**src/rtl/mem_stage_pkg.sv**
```systemverilog
// mem_stage_pkg: shared encodings for the memory access stage
// Holds access-size codes, handshake FSM states and byte-enable constants.
package mem_stage_pkg;
    localparam logic [1:0] MEM_BYTE = 2'b00;
    localparam logic [1:0] MEM_HALF = 2'b01;
    localparam logic [1:0] MEM_WORD = 2'b10;
    localparam logic [1:0] ST_IDLE  = 2'd0;
    localparam logic [1:0] ST_WAIT  = 2'd1;
    localparam logic [1:0] ST_DONE  = 2'd2;
    localparam logic [3:0] BE_NONE  = 4'b0000;
    localparam logic [3:0] BE_BYTE0 = 4'b0001;
    localparam logic [3:0] BE_LO    = 4'b0011;
    localparam logic [3:0] BE_HI    = 4'b1100;
    localparam logic [3:0] BE_ALL   = 4'b1111;
endpackage

```
**src/rtl/load_store_align.sv**
```systemverilog
// load_store_align: byte-lane alignment for stores and lane extraction/extension for loads
// Ports: size/sign_ext/addr select the lanes; store_data -> wdata/be; load_raw -> load_data.
// Size 11 behaves as a word; address bits below the access size are ignored.
module load_store_align
    import mem_stage_pkg::*;
(
    input  logic [1:0]  size,
    input  logic        sign_ext,
    input  logic [1:0]  addr,
    input  logic [31:0] store_data,
    input  logic [31:0] load_raw,
    output logic [31:0] wdata,
    output logic [3:0]  be,
    output logic [31:0] load_data
);
    logic [7:0]  lb;
    logic [15:0] lh;
    always_comb begin
        lb = load_raw[{addr, 3'b000} +: 8];
        lh = addr[1] ? load_raw[31:16] : load_raw[15:0];
        wdata = size == MEM_BYTE ? {4{store_data[7:0]}} :
                size == MEM_HALF ? {2{store_data[15:0]}} : store_data;
        be = size == MEM_BYTE ? BE_BYTE0 << addr :
             size == MEM_HALF ? (addr[1] ? BE_HI : BE_LO) : BE_ALL;
        load_data = size == MEM_BYTE ? {{24{sign_ext & lb[7]}}, lb} :
                    size == MEM_HALF ? {{16{sign_ext & lh[15]}}, lh} : load_raw;
    end
endmodule

```
**src/rtl/memory_access_stage.sv**
```systemverilog
// memory_access_stage: EX/MEM register, data-memory req/ack FSM and load/store alignment
// Ports: i_CLK, i_RST_n (async active-low); i_*E execute results and controls, i_FlushE bubble;
//   o_*M registered results, o_ReadDataM aligned load data, o_StallM pipeline freeze;
//   o_Dmem*/i_Dmem* request/acknowledge data-memory port.
// Optional: MEM_MISALIGN_EXC_EN adds o_AddrExcM and suppresses misaligned accesses.
module memory_access_stage
    import mem_stage_pkg::*;
#(
    parameter int DATA_WIDTH    = 32,
    parameter int ADDRESS_WIDTH = 32,
    parameter int RF_ADDR_WIDTH = 5
)(
    input  logic                     i_CLK,
    input  logic                     i_RST_n,
    input  logic [DATA_WIDTH-1:0]    i_ALUOutE,
    input  logic [DATA_WIDTH-1:0]    i_WriteDataE,
    input  logic [RF_ADDR_WIDTH-1:0] i_WriteRegE,
    input  logic                     i_RegWriteE,
    input  logic                     i_MemToRegE,
    input  logic                     i_MemReadE,
    input  logic                     i_MemWriteE,
    input  logic [1:0]               i_MemSizeE,
    input  logic                     i_MemSignedE,
    input  logic                     i_FlushE,
    output logic [DATA_WIDTH-1:0]    o_ALUOutM,
    output logic [RF_ADDR_WIDTH-1:0] o_WriteRegM,
    output logic                     o_RegWriteM,
    output logic                     o_MemToRegM,
    output logic [DATA_WIDTH-1:0]    o_ReadDataM,
    output logic                     o_StallM,
    output logic                     o_DmemReq,
    output logic                     o_DmemWe,
    output logic [ADDRESS_WIDTH-1:0] o_DmemAddr,
    output logic [DATA_WIDTH-1:0]    o_DmemWData,
    output logic [3:0]               o_DmemBe,
`ifdef MEM_MISALIGN_EXC_EN
    output logic                     o_AddrExcM,
`endif
    input  logic                     i_DmemAck,
    input  logic [DATA_WIDTH-1:0]    i_DmemRData
);
    logic [DATA_WIDTH-1:0] wdata_q, rdata_q, load_data;
    logic [1:0] size_q, state, state_n;
    logic reg_write_q, mem_read_q, mem_write_q, signed_q, exc, memop;
    logic [3:0] be;
`ifdef MEM_MISALIGN_EXC_EN
    // Half needs a[0]=0; word (and reserved size) needs a=00.
    assign exc = (mem_read_q | mem_write_q) &
                 ((size_q == MEM_HALF & o_ALUOutM[0]) | (size_q[1] & |o_ALUOutM[1:0]));
    assign o_AddrExcM = exc;
`else
    assign exc = 1'b0;
`endif
    assign memop = (mem_read_q | mem_write_q) & ~exc;
    // Request and stall coincide: both are high until the DONE cycle.
    assign o_StallM = memop & (state != ST_DONE);
    assign o_DmemReq = o_StallM;
    assign o_DmemWe = mem_write_q & ~exc;
    assign o_DmemAddr = {o_ALUOutM[ADDRESS_WIDTH-1:2], 2'b00};
    assign o_DmemBe = memop ? be : BE_NONE;
    assign o_RegWriteM = reg_write_q & ~exc;
    // A simultaneous read and write is a store, so no load data is returned.
    assign o_ReadDataM = (mem_read_q & ~mem_write_q) ? load_data : '0;
    assign state_n = state == ST_DONE ? ST_IDLE :
                     (memop & i_DmemAck) ? ST_DONE :
                     memop ? ST_WAIT : ST_IDLE;
    load_store_align u_align (
        .size       (size_q),
        .sign_ext   (signed_q),
        .addr       (o_ALUOutM[1:0]),
        .store_data (wdata_q),
        .load_raw   (rdata_q),
        .wdata      (o_DmemWData),
        .be         (be),
        .load_data  (load_data)
    );
    always_ff @(posedge i_CLK or negedge i_RST_n) begin
        if (!i_RST_n) begin
            o_ALUOutM   <= '0;
            o_WriteRegM <= '0;
            o_MemToRegM <= 1'b0;
            wdata_q     <= '0;
            rdata_q     <= '0;
            size_q      <= '0;
            reg_write_q <= 1'b0;
            mem_read_q  <= 1'b0;
            mem_write_q <= 1'b0;
            signed_q    <= 1'b0;
            state       <= ST_IDLE;
        end else begin
            if (!o_StallM) begin
                o_ALUOutM   <= i_FlushE ? '0 : i_ALUOutE;
                o_WriteRegM <= i_FlushE ? '0 : i_WriteRegE;
                o_MemToRegM <= ~i_FlushE & i_MemToRegE;
                wdata_q     <= i_FlushE ? '0 : i_WriteDataE;
                size_q      <= i_FlushE ? '0 : i_MemSizeE;
                reg_write_q <= ~i_FlushE & i_RegWriteE;
                mem_read_q  <= ~i_FlushE & i_MemReadE;
                mem_write_q <= ~i_FlushE & i_MemWriteE;
                signed_q    <= ~i_FlushE & i_MemSignedE;
            end
            if (o_DmemReq && i_DmemAck) rdata_q <= i_DmemRData;
            state <= state_n;
        end
    end
endmodule

```
**config.mk**
```make
export PLATFORM = asap7
export DESIGN_NAME = memory_access_stage
export DESIGN_NICKNAME = d
export VERILOG_FILES = /design/src/rtl/mem_stage_pkg.sv /design/src/rtl/load_store_align.sv /design/src/rtl/memory_access_stage.sv
export SDC_FILE = /design/constraint.sdc
export NUM_CORES = 1
export LEC_CHECK = 0
export ABC_AREA = 1
export BUFFER_PORTS_ARGS = -buffer_cell BUFx4_ASAP7_75t_R
export CORE_ASPECT_RATIO = 1.1
export CORE_MARGIN = 2
export CORE_UTILIZATION = 49
export CORNER = BC
export CTS_BUF_LIST = BUFx2_ASAP7_75t_R BUFx4_ASAP7_75t_R BUFx8_ASAP7_75t_R
export DETAILED_ROUTE_END_ITERATION = 8
export GPL_TIMING_DRIVEN = 0
export PLACE_DENSITY_LB_ADDON = 0.2
export SLEW_MARGIN = 20
export SYNTH_ARGS = -nofsm -noshare
export SYNTH_HDL_FRONTEND = slang
export SYNTH_SLANG_ARGS = --single-unit
```
**constraint.sdc**
```tcl
# times in ps, capacitances in fF
create_clock -name i_CLK -period 166 [get_ports i_CLK]
set_input_delay 24.9 -clock i_CLK [delete_from_list [all_inputs] [get_ports i_CLK]]
set_output_delay 24.9 -clock i_CLK [all_outputs]
set_load 1 [all_outputs]
```
==> results.yml, run 1 <==
layout:
  fin_area_um2: 161
  multi_input_area_um2: 49.5
  stdcell_count: 1416
  area_growth_pct: 61.0
  final_layout_size_suffix_gt1_share_pct: 55.4
  ff_latch_area_um2: 41.7
  num_antenna_cells: 0
  num-fill-cells: 857
  fin_nets: 1416
critical_path:
  critPathKind: "reg2out"
  path_max_fanout: 5
  worstPathRequired_ps: 141
  endpoint_kind: "primary output"
  critPathLaunchType: "register"
  crit_arrival_ps: 222
run_status:
  violations: "setup timing"
  outcome: "finished with violations"
timing:
  setup_viol: 174
  drv_slew: 0
  min_period_ps: 247
  skew_ps: 3.77
  period_share_pct: 149
  finalHoldViolCount: 0
  holdWs_ps: 1.50
  relSlewSlack_pct: 70.6
  rsz0062_at_grt: "yes"
  setup_ws_ps: -81.1
  max_slew.worst_pin.slew_ps: 94.0
  fmaxAchievable_mhz: 4050
pwr:
  total_power_mw: 9.78
  switchingPower_mw: 3.80
  vdd_drop_max_mv: 16.9
  p_sw_share_pct: 38.9
  leakage_nw: 101
  seqPwrFrac_pct: 21.4
  p_comb_share_pct: 73.3
  powerDensity_nw_per_um2: 60800
  p_int_mw: 5.98
  p_clk_share_pct: 5.2
synth:
  yosysSeqAreaShare_pct: 41.7
  yosysUniqueCellTypes: 27
  synth-seq-cells: 110
  synth_warnings: 1
  netlist_area_um2: 100
  syn_inst: 777
  synth.avg_cell_area_um2: 0.129
cts:
  clkTransAtPathRegs_ps: 24
  cts_buffer_depth: 2
  h-tree-depth: 3
  clock_latency_ps: 50
  cts_tree: "built"
  cts_root_buf: "BUFx4"
  numCtsBuffers: 9
  clkSinkCount: 110
floorplanning:
  pin_count: 254
  start_util_pct: 50.6
  row_count: 54
  die_x_um: 17.6
  coreArea_um2: 198
  chipHeight_um: 19.0
  dieArea_um2: 334
place:
  placedCellCount: 1246
  place_area_um2: 134
  port_buffers: 251
  dpl.hpwl_um: 2290
  routabilityCongestion: 0.573
hold_path:
  hold_class: "in2reg"
detailed_routing:
  drtIter0Drc: 213
  routed_wl_um: 3170
  ant_nets: 0
  drc_errors: 0
  dr.pass1.iters: 3
  vias_per_cell: 6.39
  vias: 9042
  wl_per_cell_um: 2.24
global_route:
  globalRouteTotalUtil_pct: 11.0
  grt_pass1_vias: 8310
  grt_pass1_wl_um: 4660
  grt_overflow: 0
  grt_max_degree: 111
flow_run:
  maxCapViolations: 0
[synth_stat cells, drive strengths merged]
cell type  number  area [um^2]
AND3           21         1.84
AOI21          65         7.58
OAI22          14         2.04
NAND2          21         2.01
AOI22           1        0.146
AO21          124         10.8
NOR2           58         5.13
AO221           8         1.17
INV            92         4.18
BUF            93         7.77
AND2          142         12.5
OA21            4        0.408
DFFASRHQN     110         41.7
TIEHI           1       0.0437
OAI21          21         2.45
AO32            1        0.117
TIELO           1       0.0437
[cell type report]
type                       instances  area share [%]
tap                              108            1.96
multi-input combinational        480            30.8
buffer                            84            6.87
clock buffer                      12           0.770
timing repair buffer             415            27.5
tie                              112            3.04
sequential                       110            25.9
inverter                          92            3.07
clock inverter                     3           0.154
[flip-flops by register name, indices dropped and copies added (netlist names)]
| name | flops |
|---|---|
| size_q | 2 |
| o_MemToRegM | 1 |
| mem_write_q | 1 |
| state | 2 |
| o_WriteRegM | 5 |
| rdata_q | 32 |
| reg_write_q | 1 |
| mem_read_q | 1 |
| signed_q | 1 |
| o_ALUOutM | 32 |
| wdata_q | 32 |
[kinds of logic (layout without fill, tap and decap cells)]
logic type / after synthesis / after routing / share of synthesized area (%)
compound gates: 238 / 238 / 24.8
flops: 110 / 110 / 41.7
simple gates: 242 / 242 / 21.5
buf+inv: 185 / 606 / 12.0
other cells: 2 / 112 / 0.0875
[layer usage]
layer	track usage [%]	wire length, um	vias up
M5	5.39	217	2
M1	-	-	3380
M4	5.67	448	168
M6	0	0	0
M2	21.7	958	4743
M3	21.6	1550	749
M7	0	0	-
[critical path, cell delays in order, from the launching register on]
cell and delay [ps]:
DFFASRHQNx1 60, NOR2x1 18, OAI21x1 13, AOI21x1 14, NAND2x2 20, BUFx6f 21, AOI21x1 8, BUFx4f 15
[placed cells by master (no fill, tap or decap), types with 2 or more instances in the layout]
| cell type | n |
|---|---|
| NOR2x1 | 38 |
| INVx6 | 2 |
| OAI22x1 | 14 |
| BUFx6f | 59 |
| TIELOx1 | 2 |
| INVx1 | 55 |
| AND2x2 | 108 |
| BUFx12f | 29 |
| TIEHIx1 | 110 |
| INVx3 | 2 |
| INVx4 | 6 |
| BUFx4 | 210 |
| OA21x2 | 4 |
| DFFASRHQNx1 | 110 |
| AOI21x1 | 65 |
| BUFx16f | 2 |
| AO21x1 | 124 |
| BUFx4f | 45 |
| NOR2x2 | 20 |
| OAI21x1 | 21 |
| NAND2x1 | 14 |
| NAND2x2 | 7 |
| AND3x1 | 21 |
| AO221x1 | 8 |
| BUFx2 | 115 |
| BUFx3 | 49 |
| AND2x4 | 34 |
| INVx2 | 28 |
[path summary, 6_finish.rpt]
path,from,end,slack (ps),depth (start not counted)
max,rdata_q[31],o_ReadDataM[12],-81,7
min,i_ALUOutE[22],o_ALUOutM[22],2,3
max reg2reg,mem_write_q,rdata_q[10],-40,9
min reg2reg,wdata_q[21],wdata_q[21],55,2
max in group asynchronous,i_RST_n,wdata_q[31],48,6
min in group asynchronous,i_RST_n,rdata_q[14],6,4
[timing repair]
| action | CTS | global route |
|---|---|---|
| hold buffers | 39 | 45 |
| setup buffers | 30 | 29 |
| hold endpoints to repair | 39 | 66 |
| cloned | 22 | 2 |
| pin swaps | 11 | 8 |
| resized for setup | 247 | 120 |
| endpoints found under the setup margin | 180 | 204 |
[through the flow]
stage	utilization [%]	setup TNS (ps)	setup WS [ps]
floorplan	-	-250	-9.63
global placement	67.6	-2705	-41.3
detailed placement	67.6	-2926	-42.7
CTS	76.9	-6635	-82.1
global route	81.4	-8235	-90.7
finish	81.4	-7246	-81.1
[power groups by stage]
stage	combinational (mW)	sequential [mW]	clock, mW
after floorplan	3.43	2.01	0
after global placement	5.13	2.06	0
after detailed placement	5.16	2.07	0
after CTS	6.74	2.05	0.510
after global routing	7.42	2.12	0.537
final	7.17	2.10	0.511
(Power assumes the default switching activity.)
==> run 2, diff against run 1 <==
--- a/config.mk
+++ b/config.mk
@@ -7,9 +7,10 @@
 export LEC_CHECK = 0
 export ABC_AREA = 1
 export BUFFER_PORTS_ARGS = -buffer_cell BUFx4_ASAP7_75t_R
+export CELL_PAD_IN_SITES_DETAIL_PLACEMENT = 1
+export CELL_PAD_IN_SITES_GLOBAL_PLACEMENT = 1
 export CORE_ASPECT_RATIO = 1.1
-export CORE_MARGIN = 2
-export CORE_UTILIZATION = 49
+export CORE_UTILIZATION = 37
 export CORNER = BC
 export CTS_BUF_LIST = BUFx2_ASAP7_75t_R BUFx4_ASAP7_75t_R BUFx8_ASAP7_75t_R
 export DETAILED_ROUTE_END_ITERATION = 8
==> run 2 against run 1 <==
Compared with the run above:
- the run still ends with setup timing unresolved
- fmax decreased by 3.3%
- setup slack got worse by 8.4 ps
- wire length rose by 7.7%
- global-route usage rose by 0.83 points
- sequential power about the same
- core utilization decreased by 18 points
- clock-buffer cell count is the same
- sequential share of layout area is 1.0 points lower
- non-clock buffer count rose by 49
==> results.yml, run 2 (synthesis results as in run 1) <==
detailed_routing:
  ant_nets: 0
  drc_errors: 0
  wl_per_cell_um: 2.30
  vias_per_cell: 6.22
  routed_wl_um: 3420
  vias: 9231
  drtIter0Drc: 205
  dr.pass1.iters: 5
global_route:
  grt_pass1_vias: 9135
  globalRouteTotalUtil_pct: 11.8
  grt_max_degree: 111
  grt_pass1_wl_um: 5050
  grt_overflow: 0
critical_path:
  worstPathRequired_ps: 141
  crit_arrival_ps: 231
  path_max_fanout: 8
  critPathLaunchType: "register"
  endpoint_kind: "primary output"
  critPathKind: "reg2out"
place:
  pre_cts_slack_ps: -46.1
  place_area_um2: 134
  port_buffers: 251
  routabilityCongestion: 0.567
  dpl.hpwl_um: 2270
timing:
  finalHoldViolCount: 0
  max_slew.worst_pin.slew_ps: 98.8
  min_period_ps: 255
  drv_slew: 0
  fmaxAchievable_mhz: 3910
  setup_viol: 175
  period_share_pct: 154
  relSlewSlack_pct: 69.1
  skew_ps: 4.20
  setup_ws_ps: -89.5
  rsz0062_at_grt: "yes"
hold_path:
  hold_class: "in2reg"
pwr:
  seqPwrFrac_pct: 20.7
  switchingPower_mw: 3.98
  vdd_drop_max_mv: 19.7
  p_sw_share_pct: 39.1
  powerDensity_nw_per_um2: 60700
  p_int_mw: 6.19
  p_comb_share_pct: 74.1
  p_clk_share_pct: 5.2
  leakage_nw: 106
layout:
  area_growth_pct: 67.8
  fin_nets: 1465
  reg_top3: "o_ALUOutM: 32 flops, rdata_q: 32 flops, wdata_q: 32 flops"
  final_common_cell: "BUFx4"
  final_layout_size_suffix_gt1_share_pct: 57.9
  num_antenna_cells: 0
  layout_common_cells: "BUFx4, BUFx2, AO21x1"
  fin_area_um2: 168
cts:
  clock_latency_ps: 51
  h-tree-depth: 3
  clkTransAtPathRegs_ps: 23
  numCtsBuffers: 9
  cts_buffer_depth: 2
  clkSinkCount: 110
  cts_root_buf: "BUFx4"
  cts_tree: "built"
flow_run:
  maxCapViolations: 0
floorplanning:
  start_util_pct: 37.7
  coreArea_um2: 265
  row_count: 63
  dieArea_um2: 340
  pin_count: 254
  die_x_um: 17.7
  chipHeight_um: 19.2
run_status:
  outcome: "finished with violations"
  violations: "setup timing"
## run 2: stage by stage
| step | power, mW | TNS (ps) | hold slack, ps | instances | util [%] |
|---|---|---|---|---|---|
| after global routing | 10.5 | -8901 | -0.0158 | 1483 | 63.2 |
| final | 10.2 | -7890 | 2.40 | 1483 | 63.2 |
| after CTS | 9.64 | -5920 | 0.0645 | 1445 | 60.5 |
| after detailed placement | 7.27 | -3561 | 45.6 | 1264 | 50.6 |
| after floorplan | 5.44 | -250 | 8.00 | 887 | - |
| after global placement | 7.22 | -3467 | 45.3 | 1264 | 50.6 |
## run 2: cell type report
cell class | count | area (um^2)
timing repair buffer | 477 | 50.4
fill | 1988 | 97.8
sequential | 110 | 41.7
clock inverter | 3 | 0.248
tie | 112 | 4.90
buffer | 71 | 10.1
inverter | 92 | 5.03
clock buffer | 12 | 1.24
multi-input combinational | 480 | 50.5
tap | 126 | 3.67
## run 2: power groups by stage
stage               Clock, mW  Combinational (mW)  Sequential (mW)
floorplan                   0                3.43             2.01
global placement            0                5.16             2.06
detailed placement          0                5.19             2.07
CTS                     0.529                7.05             2.06
global route            0.551                7.81             2.14
finish                  0.525                7.54             2.11
## run 2: repair_timing
action | in CTS | in global routing
cloned | 20 | 1
gates resized for setup | 327 | 98
hold buffers | 115 | 14
setup buffers | 32 | 45
pin swaps | 18 | 17
hold endpoints to repair | 105 | 28
endpoints found under the setup margin | 184 | 210
## run 2: final timing paths
check / start / end / slack [ps] / cells after the start
min in group asynchronous: i_RST_n / rdata_q[11] / 7 / 4
hold / removal: i_DmemRData[6] / rdata_q[6] / 2 / 3
setup reg to reg: mem_write_q / o_WriteRegM[1] / -37 / 9
hold reg to reg: state[0] / mem_read_q / 52 / 2
max in group asynchronous: i_RST_n / o_ALUOutM[28] / 67 / 5
setup / recovery: o_ALUOutM[0] / o_ReadDataM[1] / -89 / 9
## run 2: critical path, stage by stage, from the launching register on
cell	delay, ps
DFFASRHQNx1	46
BUFx6f	18
BUFx6f	14
BUFx3	13
BUFx6f	12
NAND2x2	18
OAI22x1	15
OAI21x1	13
AOI21x1	12
BUFx4f	16
## run 2: metal layers
| metal | vias up | GRT usage (%) | routed length [um] |
|---|---|---|---|
| M7 | - | 0 | 0 |
| M4 | 156 | 4.46 | 325 |
| M6 | 0 | 0 | 0 |
| M5 | 0 | 3.21 | 138 |
| M1 | 3478 | - | - |
| M2 | 5002 | 22.9 | 1120 |
| M3 | 595 | 26.8 | 1830 |
